## config.mk

```make
export PLATFORM = ihp-sg13g2
export DESIGN_NAME = la_rle_decoder
export DESIGN_NICKNAME = d
export VERILOG_FILES = /design/src/rtl/la_rle_decoder.sv
export SDC_FILE = /design/constraint.sdc
export NUM_CORES = 1
export LEC_CHECK = 0
export ABC_AREA = 1
export BUFFER_PORTS_ARGS = -buffer_cell sg13g2_buf_4
export CELL_PAD_IN_SITES_DETAIL_PLACEMENT = 0
export CELL_PAD_IN_SITES_GLOBAL_PLACEMENT = 1
export CORE_MARGIN = 20
export CORE_UTILIZATION = 41
export CTS_CLUSTER_DIAMETER = 150
export DETAILED_ROUTE_END_ITERATION = 10
export PLACE_DENSITY_LB_ADDON = 0.05
export SLEW_MARGIN = 15
export SYNTH_ARGS = -nofsm -noshare
export SYNTH_HDL_FRONTEND = slang
export SYNTH_SLANG_ARGS = --single-unit
```

## constraint.sdc

```tcl
create_clock -name axi_clk -period 1.1 [get_ports axi_clk]
set_input_delay 0.055 -clock axi_clk [delete_from_list [all_inputs] [get_ports axi_clk]]
set_output_delay 0.055 -clock axi_clk [all_outputs]
set_load 0.02 [all_outputs]
```

## src/rtl/la_rle_decoder.sv

```systemverilog
// Run-length trace decoder: expands {rc, data} words into a cycle-accurate waveform stream.
// Optional statistics counters are built when LA_RLE_DEC_STATS_EN is defined.
module la_rle_decoder #(
  parameter int WAVE_WIDTH = 24,
  parameter int RC_WIDTH   = 8,
  parameter int IN_DEPTH   = 4
) (
  input  logic                           axi_clk,
  input  logic                           axi_reset_n,
  input  logic                           dec_enable,
  input  logic [WAVE_WIDTH+RC_WIDTH-1:0] s_tdata,
  input  logic                           s_tvalid,
  output logic                           s_tready,
  input  logic                           s_tlast,
  input  logic [1:0]                     s_tuser,
  output logic [WAVE_WIDTH-1:0]          wave_data,
  output logic                           wave_valid,
  output logic                           wave_gap,
  output logic                           wave_last,
  input  logic                           wave_ready,
  output logic [15:0]                    pkt_count,
  output logic [15:0]                    gap_count,
  output logic [31:0]                    beat_count
);

  localparam int TW    = WAVE_WIDTH + RC_WIDTH;
  localparam int PTR_W = $clog2(IN_DEPTH);
  localparam int CNT_W = PTR_W + 1;
  localparam logic [CNT_W-1:0] DEPTH_C = CNT_W'(IN_DEPTH);

  typedef enum logic [1:0] {IDLE, PLAY, GAP} state_t;

  logic [TW:0]           mem_q [IN_DEPTH];
  logic [PTR_W-1:0]      wr_ptr_q, rd_ptr_q;
  logic [CNT_W-1:0]      count_q, count_d;
  logic                  tready_q;
  state_t                state_q;
  logic [RC_WIDTH-1:0]   remain_q;
  logic [WAVE_WIDTH-1:0] data_q;
  logic                  valid_q, gap_q, last_q, tlast_q;

  logic                  push, pop, load, empty, beat_acc, final_beat;
  logic [TW:0]           head;
  logic [RC_WIDTH-1:0]   head_rc;
  logic [WAVE_WIDTH-1:0] head_data;
  logic                  head_last;
  logic                  unused_tuser;

  assign unused_tuser = ^s_tuser;

  // s_tready is registered from the next-state fill level, then gated by the enable
  assign s_tready   = tready_q & dec_enable;
  assign push       = s_tvalid & s_tready;
  assign empty      = (count_q == '0);
  assign head       = mem_q[rd_ptr_q];
  assign head_rc    = head[TW-1:WAVE_WIDTH];
  assign head_data  = head[WAVE_WIDTH-1:0];
  assign head_last  = head[TW];
  assign beat_acc   = valid_q & wave_ready;
  assign final_beat = (state_q == GAP) | (remain_q == RC_WIDTH'(1));
  assign load       = dec_enable & ((state_q == IDLE) | (beat_acc & final_beat));
  assign pop        = load & ~empty;

  always_comb begin
    count_d = count_q;
    if (!dec_enable) begin
      count_d = '0;
    end else begin
      case ({push, pop})
        2'b10:   count_d = count_q + 1'b1;
        2'b01:   count_d = count_q - 1'b1;
        default: count_d = count_q;
      endcase
    end
  end

  always_ff @(posedge axi_clk) begin
    if (push) mem_q[wr_ptr_q] <= {s_tlast, s_tdata};
  end

  always_ff @(posedge axi_clk or negedge axi_reset_n) begin
    if (!axi_reset_n) begin
      wr_ptr_q <= '0;
      rd_ptr_q <= '0;
      count_q  <= '0;
      tready_q <= 1'b0;
    end else begin
      count_q  <= count_d;
      tready_q <= dec_enable & (count_d < DEPTH_C);
      if (!dec_enable) begin
        wr_ptr_q <= '0;
        rd_ptr_q <= '0;
      end else begin
        if (push) wr_ptr_q <= wr_ptr_q + 1'b1;
        if (pop)  rd_ptr_q <= rd_ptr_q + 1'b1;
      end
    end
  end

  // Replay FSM; wave_data is left untouched on gap beats so the last known value persists
  always_ff @(posedge axi_clk or negedge axi_reset_n) begin
    if (!axi_reset_n) begin
      state_q  <= IDLE;
      remain_q <= '0;
      data_q   <= '0;
      valid_q  <= 1'b0;
      gap_q    <= 1'b0;
      last_q   <= 1'b0;
      tlast_q  <= 1'b0;
    end else if (!dec_enable) begin
      state_q  <= IDLE;
      remain_q <= '0;
      valid_q  <= 1'b0;
      gap_q    <= 1'b0;
      last_q   <= 1'b0;
    end else if (load) begin
      if (empty) begin
        state_q <= IDLE;
        valid_q <= 1'b0;
        gap_q   <= 1'b0;
        last_q  <= 1'b0;
      end else if (head_rc == '0) begin
        state_q <= GAP;
        valid_q <= 1'b1;
        gap_q   <= 1'b1;
        last_q  <= head_last;
        tlast_q <= head_last;
      end else begin
        state_q  <= PLAY;
        remain_q <= head_rc;
        data_q   <= head_data;
        valid_q  <= 1'b1;
        gap_q    <= 1'b0;
        last_q   <= head_last & (head_rc == RC_WIDTH'(1));
        tlast_q  <= head_last;
      end
    end else if ((state_q == PLAY) && beat_acc) begin
      remain_q <= remain_q - 1'b1;
      last_q   <= tlast_q & (remain_q == RC_WIDTH'(2));
    end
  end

  assign wave_data  = data_q;
  assign wave_valid = valid_q;
  assign wave_gap   = gap_q;
  assign wave_last  = last_q;

`ifdef LA_RLE_DEC_STATS_EN
  function automatic logic [15:0] sat_inc16(input logic [15:0] v);
    return (v == 16'hFFFF) ? v : v + 16'd1;
  endfunction

  function automatic logic [31:0] sat_inc32(input logic [31:0] v);
    return (v == 32'hFFFF_FFFF) ? v : v + 32'd1;
  endfunction

  logic [15:0] pkt_q, gap_cnt_q;
  logic [31:0] beat_q;

  always_ff @(posedge axi_clk or negedge axi_reset_n) begin
    if (!axi_reset_n) begin
      pkt_q     <= '0;
      gap_cnt_q <= '0;
      beat_q    <= '0;
    end else begin
      if (pop)                      pkt_q     <= sat_inc16(pkt_q);
      if (pop && (head_rc == '0))   gap_cnt_q <= sat_inc16(gap_cnt_q);
      if (beat_acc)                 beat_q    <= sat_inc32(beat_q);
    end
  end

  assign pkt_count  = pkt_q;
  assign gap_count  = gap_cnt_q;
  assign beat_count = beat_q;
`else
  assign pkt_count  = '0;
  assign gap_count  = '0;
  assign beat_count = '0;
`endif

endmodule

```

* After elaboration in Yosys (flattened, before gate mapping)
Memories as Yosys holds them, arrays and structs flattened.
Index checks and enable logic that the tools add are counted.
** Word-level totals
- Bits in writable memories :: 132
- Word-level logic and storage cells :: 80
- Output and inout bits :: 92
- Memories kept :: 1
- Input bits :: 40
- Bits in registers :: 46
** Memories
- mem_q :: depth 4, bits a word 33, rd ports 1, clocked after memory_dff 0, wr ports 1, RTL line 33 : logic [TW:0] mem_q [IN_DEPTH];
** Cells by class
- Reductions and logical operators :: 7
- Order comparisons :: 1
- Muxes and demuxes :: 29
- $add $sub $neg :: 5
- Equality and inequality tests :: 13
- Bitwise operators :: 13
** Operator list (number)
- $mux W8 :: 5
- $eq A8 B1 Y1 const B :: 2
- $mux W2 :: 8
- $mux W1 :: 14
- $and A1 B1 Y1 :: 9
- $eq A8 B2 Y1 const B :: 1
- $logic_not A8 Y1 :: 1
- $sub A8 B1 Y8 const B :: 1
- $ne A2 B1 Y1 const B :: 3
- $ne A3 B3 Y1 const B :: 2
- $pmux W3 S2 :: 1
- $reduce_and A3 Y1 :: 2
- $add A2 B1 Y2 const B :: 2
- $eq A2 B1 Y1 const B :: 2
- $eq A2 B2 Y1 const B :: 2
- $reduce_and A4 Y1 :: 1
- $add A3 B1 Y3 const B :: 1
- $logic_not A3 Y1 :: 1
- $lt A3 B3 Y1 const B :: 1
- $mux W3 :: 1
- $ne A3 B1 Y1 const B :: 1
- $sub A3 B1 Y3 const B :: 1
- $logic_not A2 Y1 :: 1
- $not A1 Y1 :: 2
- 2 further kinds :: 3

* Logic depth before layout (Yosys ltp)
Gate-level depths: netlist (run 1).
- Word-level depth :: 11
- Gate-level depth with buffers :: 14
- Depth with buffers taken out :: 12

* Worst setup path after synthesis (run 1)
OpenSTA, ideal clock, no wires.
- Kind :: reg2reg
- From :: register rd_ptr_q[0]
- To :: register data_q[10] (netlist: wave_data[10])
- Arrival time :: 1.087 ns
- Required time :: 0.978 ns
- Stages on the path, launching flop included :: 14
- Slack :: -0.109 ns
- Path buffers :: 4
- Setup time :: 0.122 ns
- Period minus slack after synthesis :: 1.209 ns
- Path through :: dfrbpq_1 -> buf_16 -> inv_16 -> buf_16 -> nand2_2 -> nand3_1 -> nand2_2 -> nand2_2 -> nor2_2 -> nand2_2 -> nand2_2 -> buf_8 -> buf_8 -> mux2_1
** Between the ends
- Longest elaborated chain between the ends :: 4
** RTL lines
- start: declaration :: RTL line 34 : logic [PTR_W-1:0] wr_ptr_q, rd_ptr_q;
- start signal: assignment :: RTL line 95 : if (pop) rd_ptr_q <= rd_ptr_q + 1'b1;
- $mem_v2 Z4 W33 (*)
- $logic_not A8 Y1 :: RTL line 122 : end else if (head_rc == '0) begin
- $not A1 Y1 (no source line)
- $reduce_and A4 Y1 (no source line)
- end signal: assignment :: RTL line 131 : data_q <= head_data;
- end: declaration :: RTL line 39 : logic [WAVE_WIDTH-1:0] data_q;
Every way passes the cells marked *; elsewhere a longest branch is shown, timed or not.
A chain may end at the register's enable or synchronous reset.

* Worst setup path after layout (run 1)
- From :: register rd_ptr_q[0]
- To :: register remain_q[5]
** Between the ends
- Longest elaborated chain between the ends :: 5
- Elaborated cells on any way between the ends :: 8
- Those cells by class :: eq/ne (1); mux (4); reduce/logical (2); memory (1)
** RTL lines
- $mem_v2 Z4 W33 (*)
- parallel branches: the longest is 4 deep, another holds $logic_not A8 Y1
- end signal: assignment :: RTL line 130 : remain_q <= head_rc;
- end signal: assignment :: RTL line 138 : remain_q <= remain_q - 1'b1;
- end: declaration :: RTL line 38 : logic [RC_WIDTH-1:0] remain_q;
Mark *: on every way between the ends. The select of a mux whose other input is x is not followed.

==> run metrics, run 1 <==
violated checks=max-fanout violations, negative setup slack; area of the mapped netlist=~16000 sq um; chip height=235.9 microns; net count of the finished layout=1465; number of max-capacitance violations reported=0; first-iteration detailed-routing DRC count=slightly above 200; starting density of the core=41.77%; Routed Wire Length=31.10 mm; CTS Buffer Depth=3; last weighted congestion value of the routability-driven placer=0.5018; Metal3 wire length=13.88 mm; setup repair after global routing missed its margin=yes; pin count of the biggest net entering global routing=17; share of Yosys cell area claimed by the top area cell type=approximately 55%; family of cells with the greatest summed delay on the critical path=simple AND/OR/NAND/NOR gates; crit-path most repeated cell=nand2_2; number of antenna violations at the first check in global routing=0; cell area power density=1195 nW/um^2; Post-Synthesis Mean Instance Area=15.99 sq um; multi-input combinational cell area=between 5000 and 6000 sq um; number of setup violations in the final report=37; total die area=55640 sq um; Sequential Area=roughly 8700 sq um; Metal2 WL=16.86 mm; number of cells produced by synthesis=roughly 1000; final-report hold violation count=0; Worst path max stage delay=0.20 ns; die boundary width=235.9 microns; outcome=complete, but fails checks; Core Box Area=around 38000 sq um; Initial DRT Pass Iterations=4; clock tree from TritonCTS=built; wire length of the first global-routing pass=47.95 mm; slack of the critical path=-0.2129 ns; final hold slack=about 0.08 ns; Avg WL per Cell=between 20 and 25 microns; instance area at placement=roughly 19000 sq um; minimum clock period after layout=1.313 ns; clock transition at the registers of the reported paths=0.03 ns; Filler Cells Inserted=2030; cell at the slowest stage of the critical path=dfrbpq_2; CTS buffer count=49; area overhead of the layout relative to synthesis=41.02%; Arrival @ worst endpoint=1.56 ns; largest cells by area after synthesis=dfrbpq_1 55%, o21ai_1 11%, nand2_1 7.8%, buf_1 4.1%, a21oi_1 3.9%; std cell rows=51; total global-route track usage=7.320%; achievable clock frequency=0.7616 GHz; cell at the root of the clock tree=buf_8; leakage power=roughly 1.1 uW; non-filler instance count after layout=1438; final worst-path cycle share=119.4%; via count of the first global-routing pass=7649; total number of yosys warnings=1; fraction of layout cells with a size suffix above 1=between 20% and 30%; commonest non-fill, non-tap cells in the layout=187 x o21ai_1, 174 x dfrbpq_1, 144 x nand2_1; clock tree sinks=177; sequential share of the synthesized area=55.11%; most common library cell in the layout ignoring fill and taps=o21ai_1; number of design rule violations left after detail routing=0; worst setup path class=reg2reg; Worst Max-Slew Pin Slew=around 0.21 ns; pins over their fanout limit=1; insertion delay of the later-clocked pin in the worst-skew pair=~0.37 ns; number of library cell types mapped by synthesis=30; Top Ports=132; Cell Count Post-Placement=1297; # port buffers=65; largest fanout on the critical path=8; total negative slack=-6.443 ns; final number of max-transition violations=0; overall power of the completed layout=26520 uW; Cell Chain, Critical Path=buf_16 -> inv_16 -> buf_16 -> nand2_1 -> nand3_1 -> nand2_2 -> nand2_2 -> nor2_2 -> nand2_2 -> buf_2 -> nand2_2 -> nand2_2 -> nand2_2 -> nand2_2 -> nand2_2; Buffers & Inverters on Critical Path=4; Detailed Place HPWL=23.05 mm; Antenna Cells=0; worst IR drop on VDD=0.05032 V; crit path launch type=flip-flop; tightest slew margin relative to the limit=91.77%; number of synthesized register bits=177; total congestion overflow=0; Critical Path Sink Type=flip-flop; remaining antenna violation count=0; register-to-register setup slack=-0.21 ns; summed area of non-filler cells in the final layout=22190 sq um; endpoint required time on the critical path=1.35 ns; Vias/cell=4.997; tap cell count=0; Hold/Removal Path Class=in2reg; skew final=0.006409 ns; largest area contributor in the netlist=dfrbpq_1; maximum level of the CTS H-tree=5; detailed-routed wire length on Metal4=366 microns; vias after detailed routing=7186
## kinds of logic after synthesis
group                     after synthesis  synth area share [%]
and+or+nand+nor                       323                 16.53
other                                   2               0.09226
muxes                                  24                 2.768
xor gates and xnor gates                3                0.2768
buffers and inverters                 199                 10.44
DFF                                   177                 55.11
AOI/OAI and AO/OA                     256                 14.78
## state kept, by name, indices dropped and copies added (netlist names)
name / count
count_q: 3
mem_q: 132
rd_ptr_q: 2
remain_q: 8
state_q: 2
tlast_q: 1
tready_q: 1
wave_data: 24
wave_last: 1
wave_valid: 1
wr_ptr_q: 2
## area by class of cell
cell class              count  share of cell area, %
clock buffers              49                  6.780
clock inverters            15                 0.3680
inverters                  77                  2.159
multi-input cells         606                  25.16
flip-flops and latches    177                  39.11
tie cells                 196                  6.412
repair buffers            318                  20.01
## tightest hold or removal path, stage by stage
cell,delay [ns]
buf_4,0.06
nand2_2,0.04
inv_2,0.03
nand3_1,0.07
a21oi_1,0.07
nand2_1,0.04
nand2_1,0.04
## stage by stage
step	setup slack, ns	util, %
finish	-0.2129	58.91
global route	-0.2894	58.91
CTS	-0.2095	56.26
detailed placement	-0.2742	49.62
global placement	-0.2361	49.62
floorplan	-0.08340	-
## synth_stat cells
library cell and n:
nand3b_1 2, a21o_1 1, tielo 1, nand4_1 4
mux2_1 24, nor2_1 64, nor3_1 2, o21ai_1 187
inv_4 3, nor3_2 1, nand2_1 169, buf_4 5
xnor2_1 2, buf_2 20, inv_16 1, buf_1 88
and2_1 1, xor2_1 1, nor2b_1 3, nor2_2 7
nand3_1 32, buf_16 3, nand2b_1 6, dfrbpq_1 177
a21oi_1 68, inv_1 69, nand2_2 32, inv_2 4
tiehi 1, buf_8 6
## layer usage
layer   vias to the layer above  global-route usage [%]  part of all wire (%)
Metal3                       58                   12.46                    45
Metal2                     3130                   17.20                    54
Metal1                     3998                       -                     -
Metal5                        -                       0                     0
Metal4                        0                  0.1027                   1.2
## worst paths after layout
kind                                          from  depth (start not counted)                         to
hold reg to reg              mem_q[2][5]$_DFFE_PP_                          2      mem_q[2][5]$_DFFE_PP_
setup / recovery           rd_ptr_q[0]$_DFFE_PN0P_                         15    remain_q[5]$_DFFE_PN0P_
min in group asynchronous              axi_reset_n                          2  wave_data[12]$_DFFE_PN0P_
setup reg to reg           rd_ptr_q[0]$_DFFE_PN0P_                         15    remain_q[5]$_DFFE_PN0P_
max in group asynchronous              axi_reset_n                          4    remain_q[5]$_DFFE_PN0P_
hold / removal                          wave_ready                          7      wave_last$_DFFE_PN0P_
## power breakdown
part | total (uW) | switching (uW) | internal (uW)
registers | 12500 | 780 | 11700
logic | 7560 | 3880 | 3690
clock network | 6450 | 2100 | 4350
## repair_timing
item	in CTS	in global routing
hold buffers	36	0
setup buffers	19	27
gates resized for setup	29	112
endpoints found under the setup margin	124	163
endpoints found under the hold margin	140	0
pin swaps	13	30
No activity file was read; power rests on OpenSTA's default activity.
==> inputs of run 2 (changes only) <==
CORE_UTILIZATION = 42   (was 41)
CTS_BUF_LIST = sg13g2_buf_4   (was not set)
RECOVER_POWER = 100   (was not set)
==> run 2 against run 1 <==
Compared with the run above: the run still ends with max-fanout violations, negative setup slack unresolved; non-clock buffer count rose by 28; sequential power barely moved; worst hold slack got worse by 0.019 ns; cell count rose by 1.9%; die area fell by 2.0%; critical path depth fell by 1; critical path type unchanged; largest cell class unchanged.
==> run metrics, run 2 (synthesis results as in run 1) <==
outcome=complete, but fails checks; violated checks=max-fanout violations, negative setup slack; Vias/cell=4.910; clock tree from TritonCTS=built; Metal3 wire length=14.27 mm; crit path launch type=flip-flop; net count of the finished layout=around 1500; commonest non-fill, non-tap cells in the layout=187 x o21ai_1, 183 x buf_1, 173 x dfrbpq_1; last weighted congestion value of the routability-driven placer=between 0.5 and 0.6; launch point of the worst hold path=wave_ready; Detailed Place HPWL=23.06 mm; FF-to-FF Start=rd_ptr_q[0]$_DFFE_PN0P_; largest register by flop count=mem_q; Worst Max-Slew Pin Slew=0.2661 ns; Metal2 WL=about 17 mm; remaining antenna violation count=0; endpoint required time on the critical path=1.38 ns; number of setup violations in the final report=166; std cell rows=50; final-report hold violation count=0; worst setup path class=reg2reg; Hold/Removal Path Class=in2reg; leakage power=1.066 uW; cell area power density=1087 nW/um^2; Initial DRT Pass Iterations=4; die boundary width=around 230 microns; chip height=233.5 microns; total global-route track usage=7.415%; slack of the critical path=-0.2520 ns; Arrival @ worst endpoint=1.63 ns; setup repair after global routing missed its margin=yes; fraction of layout cells with a size suffix above 1=19.65%; Avg WL per Cell=21.06 microns; number of antenna violations at the first check in global routing=0; Routed Wire Length=30.88 mm; maximum level of the CTS H-tree=5; Top Ports=132; skew final=0.009412 ns; worst IR drop on VDD=a little over 0.03 V; cell at the root of the clock tree=buf_4; tap cell count=0; largest fanout on the critical path=8; total congestion overflow=0; clock tree sinks=177; # port buffers=65; Critical Path Sink Type=flip-flop; via count of the first global-routing pass=7586; vias after detailed routing=7198; wire length of the first global-routing pass=about 48 mm; number of max-capacitance violations reported=0; starting density of the core=43.14%; clock transition at the registers of the reported paths=~0.05 ns; pins over their fanout limit=1; number of design rule violations left after detail routing=0; first-iteration detailed-routing DRC count=270; insertion delay of the later-clocked pin in the worst-skew pair=about 0.40 ns; Core Box Area=36470 sq um; final hold slack=between 0.06 and 0.07 ns; Antenna Cells=0; pin count of the biggest net entering global routing=17; achievable clock frequency=0.7396 GHz; CTS buffer count=49; most common library cell in the layout ignoring fill and taps=o21ai_1; final worst-path cycle share=122.9%; detailed-routed wire length on Metal4=around 76 microns; area overhead of the layout relative to synthesis=36.48%; CTS Buffer Depth=3; final number of max-transition violations=0; post-layout utilization of the core=58.88%; tightest slew margin relative to the limit=89.39%; Largest register FFs=132; minimum clock period after layout=1.352 ns; Crit. Startpoint=rd_ptr_q[0]$_DFFE_PN0P_; Filler Cells Inserted=2029; total die area=~55000 sq um
run 2: changes by cell type in the layout (fill, tap and decap cells not counted), moves of 6 or more:
cell,delta
nand2_1,+13
a21oi_1,-13
buf_8,-33
buf_1,+59
buf_4,+25
buf_2,-6
nor2_1,-13
nor2_2,+13
nand2_2,-13
buf_16,-16
a21oi_2,+13
run 2: metal layers:
metal	track usage, %	part of all wire (%)
Metal2	17.35	54
Metal3	12.77	46
Metal4	0	0.25
Metal5	0	0.023
run 2: layout make-up:
type	instances	area, sq um	area share, %
Clock buffer	49	711.2	3.312
Tie cell	196	1422	6.625
Sequential cell	177	8678	40.42
Timing Repair Buffer	346	4449	20.72
Clock inverter	15	81.65	0.3803
Multi-Input combinational cell	606	5657	26.35
Inverter	77	471.7	2.197
run 2: final timing paths:
kind	endpoint	slack, ns	depth (start not counted)
min	wave_last$_DFFE_PN0P_	0.06	7
max in group asynchronous	wave_data[18]$_DFFE_PN0P_	0.09	4
max	remain_q[1]$_DFFE_PN0P_	-0.25	14
max reg2reg	remain_q[1]$_DFFE_PN0P_	-0.25	14
min in group asynchronous	wave_data[7]$_DFFE_PN0P_	0.42	2
min reg2reg	mem_q[1][9]$_DFFE_PP_	0.29	2
run 2: power by group:
group          internal [uW]  switching, uW
registers              11700            777
clock network           1670           1600
logic                   3710           3890
run 2: timing repair:
item / in CTS / in global routing
gates resized for setup: 42 / 107
hold buffers: 35 / 0
setup buffers: 27 / 24
pin swaps: 16 / 24
hold endpoints to repair: 142 / 0
endpoints found under the setup margin: 150 / 119
run 2: worst max-delay path, stage by stage (launching register included):
cell	delay, ns
dfrbpq_2	0.29
inv_16	0.06
buf_16	0.08
nand2_2	0.03
nand3_1	0.08
nand2_2	0.07
nand2_2	0.06
nor2_2	0.07
nand2_2	0.08
buf_2	0.09
nand2_2	0.03
nand2_2	0.07
nand2_2	0.12
nand2_1	0.07
nand2_1	0.04
run 2: through the flow:
stage          TNS (ns)  setup WS (ns)  area [sq um]  total power [uW]  instances
6_report         -12.92        -0.2520         21470             23340       1466
3_3_place_gp     -8.050        -0.2665         19010             19420       1319
3_5_place_dp     -11.13        -0.3363         19010             19500       1319
5_1_grt          -28.90        -0.3662         21470             24740       1466
2_1_floorplan    -1.755       -0.08340         17140             16950       1178
4_1_cts          -7.852        -0.2463         20770             23280       1444
==> inputs of run 3 (changes only) <==
ABC_AREA = not set   (was 1)
CORE_UTILIZATION = 44   (was 42)
REMOVE_ABC_BUFFERS = 1   (was not set)
==> run 3 against run 2 <==
Compared with the run above: the run still ends with max-fanout violations, negative setup slack unresolved; clock power about the same; worst hold slack better by 0.18 ns; critical endpoint is now wave_data[20]$_DFFE_PN0P_; largest power group unchanged; cell area down 7.7%.
==> run metrics, run 3 <==
outcome=complete, but fails checks; violated checks=max-fanout violations, negative setup slack; CTS Buffer Depth=3; number of antenna violations at the first check in global routing=0; Arrival @ worst endpoint=1.71 ns; total number of yosys warnings=1; slack of the critical path=-0.3308 ns; remaining antenna violation count=0; std cell rows=48; total congestion overflow=0; cell types with the highest counts after synthesis=177 x dfrbpq_1, 160 x mux2_1, 93 x buf_1; synthesized-area fraction occupied by ao, oa, aoi and oai cells=approximately 2.5%; area overhead of the layout relative to synthesis=32.03%; Avg WL per Cell=roughly 27 microns; total die area=50500 sq um; Core Box Area=between 30000 and 40000 sq um; setup repair after global routing missed its margin=yes; sequential power share=56.3%; Metal4 Resource Use GR=less than 1%; leakage power=0.9915 uW; Filler Cells Inserted=1679; tightest slew margin relative to the limit=88.62%; final-report hold violation count=0; cell with the most instances after synthesis=dfrbpq_1; register-to-register setup slack=-0.33 ns; switching fraction of total power=~22%; largest register by flop count=mem_q; most common flop cell mapped by yosys=dfrbpq_1; clock tree from TritonCTS=built; clock group share of total power=16.6%; sequential share of the synthesized area=57.76%; clock transition at the registers of the reported paths=about 0.04 ns; Hold/Removal Path Class=in2reg; XOR/XNOR share of the synthesized area=0.5801%; crit-path most repeated cell=nand3_1; vias after detailed routing=roughly 5500; Antenna Cells=0; number of cells produced by synthesis=612; Worst Max-Slew Pin Slew=0.2852 ns; Buffers & Inverters on Critical Path=4; number of synthesized register bits=177; Top Ports=132; last weighted congestion value of the routability-driven placer=0.5566; Critical Path Sink Type=flip-flop; worst setup path class=reg2reg; share of synthesized area spent on multiplexers=roughly 28%; crit path launch type=flip-flop; total global-route track usage=7.467%; fraction of Metal3 tracks used by global routing=12.35%; wire length of the first global-routing pass=approximately 44 mm; total negative slack=-12.64 ns; cell at the root of the clock tree=buf_4; largest area contributor in the netlist=dfrbpq_1; Post-Synthesis Mean Instance Area=about 25 sq um; proportion of power drawn by combinational gates=a little over a quarter; chip height=224.7 microns; commonest non-fill, non-tap cells in the layout=174 x dfrbpq_1, 160 x mux2_1, 142 x buf_1; reported net switching power=approximately 4300 uW; first-iteration detailed-routing DRC count=240; Routed Wire Length=28.33 mm; GR Layer Usage Metal2=between 10% and 20%; skew final=roughly 0.011 ns; Cell Chain, Critical Path=buf_8 -> mux4_1 -> nor4_2 -> nand3_1 -> nand3_1 -> buf_4 -> buf_16 -> buf_1 -> mux2_1; worst IR drop on VDD=0.01400 V; Detailed Place HPWL=21.48 mm; largest fanout on the critical path=7; starting density of the core=44.89%; number of design rule violations left after detail routing=0; final number of max-transition violations=0; worst setup slack before clock tree synthesis=-0.4249 ns; most common library cell in the layout ignoring fill and taps=dfrbpq_1; Largest register FFs=roughly 130; area of the mapped netlist=15010 sq um; # port buffers=65; Pint=15480 uW; number of library cell types mapped by synthesis=32; final worst-path cycle share=130.1%; Vias/cell=5.314; post-layout utilization of the core=between 50% and 60%; minimum clock period after layout=approximately 1.4 ns; via count of the first global-routing pass=roughly 6000; area share of and/or/nand/nor cells after synthesis=5.064%; number of setup violations in the final report=76; fraction of layout cells with a size suffix above 1=15.41%; achievable clock frequency=0.6989 GHz; family of cells with the greatest summed delay on the critical path=multiplexers; Worst path max stage delay=0.24 ns; cell area power density=about 1000 nW/um^2; share of Yosys cell area claimed by the top area cell type=a little under 60%; Initial DRT Pass Iterations=4; clock tree sinks=approximately 180; most used routing layer in global routing=Metal2; dominant combinational cell family by area after synthesis=multiplexers; number of max-capacitance violations reported=0; pin count of the biggest net entering global routing=17; largest cells by area after synthesis=dfrbpq_1 58%, mux2_1 19%, mux4_1 8.4%, buf_1 4.5%, o21ai_1 0.91%; cell at the slowest stage of the critical path=mux4_1; insertion delay of the later-clocked pin in the worst-skew pair=0.39 ns; net count of the finished layout=1059; die boundary width=224.7 microns; endpoint required time on the critical path=between 1 and 1.5 ns; CTS buffer count=49; pins over their fanout limit=1; maximum level of the CTS H-tree=5; tap cell count=0
-- run 3: cell count changes in the layout (fill, tap and decap cells not counted), moves of 12 or more --
cell	change
a21oi_1	-41
inv_1	-61
nor2_2	-29
nand2_2	-40
a21oi_2	-18
mux2_1	+136
nor2_1	-27
buf_8	-12
buf_1	-41
nand3_1	-27
nand2_1	-144
o21ai_1	-172
buf_2	-14
mux4_1	+33
-- run 3: routing by layer --
layer,wire [microns],share of wire [%]
Metal5,0,0
Metal4,430,1.5
Metal3,12900,46
Metal2,15000,53
-- run 3: metrics by stage --
step,cell area (sq um),power [uW],hold slack (ns),cells
floorplan,15510,14530,0.1415,701
global placement,17960,16360,0.2602,907
detailed placement,17960,16430,0.2621,907
CTS,19530,19940,0.1909,1014
global route,19820,20690,0.1912,1032
finish,19820,19780,0.2428,1032
-- run 3: kinds of logic (layout without fill, tap and decap cells) --
kind of cell | after synthesis | in the layout
compound gates | 36 | 36
flops | 177 | 177
simple gates | 85 | 85
other cells | 2 | 196
buf+inv | 113 | 339
mux | 193 | 193
xor+xnor | 6 | 6
-- run 3: what timing repair did --
action,4_1_cts,5_1_grt
setup buffers,8,19
resized for setup,22,38
hold buffers,36,0
hold endpoints to repair,139,0
setup endpoints to repair,70,165
pin swaps,15,21
-- run 3: worst paths after layout --
| path | start | endpoint | cells past startpoint |
|---|---|---|---|
| setup / recovery | rd_ptr_q[0]$_DFFE_PN0P_ | wave_data[20]$_DFFE_PN0P_ | 9 |
| hold / removal | s_tdata[17] | mem_q[3][17]$_DFFE_PP_ | 3 |
| setup reg to reg | rd_ptr_q[0]$_DFFE_PN0P_ | wave_data[20]$_DFFE_PN0P_ | 9 |
| hold reg to reg | mem_q[2][23]$_DFFE_PP_ | mem_q[2][23]$_DFFE_PP_ | 1 |
| max in group asynchronous | axi_reset_n | wave_data[14]$_DFFE_PN0P_ | 4 |
| min in group asynchronous | axi_reset_n | wave_data[9]$_DFFE_PN0P_ | 2 |
-- run 3: tightest hold or removal path: stages --
cell and delay [ns]:
dlygate4sd3_1 0.36, buf_4 0.08, mux2_1 0.10
-- run 3: power by group through the flow --
| stage | registers, uW | clock network (uW) | logic, uW |
|---|---|---|---|
| finish | 11100 | 3280 | 5360 |
| global route | 11300 | 3640 | 5790 |
| CTS | 11200 | 3330 | 5430 |
| detailed placement | 11300 | 0 | 5150 |
| global placement | 11300 | 0 | 5100 |
| floorplan | 11600 | 0 | 2970 |
-- run 3: final cells by class --
type	count	area [sq um]	area share (%)
inverters	8	43.55	0.2197
repair buffers	267	3415	17.23
tie cells	196	1422	7.177
clock inverters	15	81.65	0.4119
flip-flops and latches	177	8676	43.78
multi-input cells	320	5470	27.60
clock buffers	49	711.2	3.588
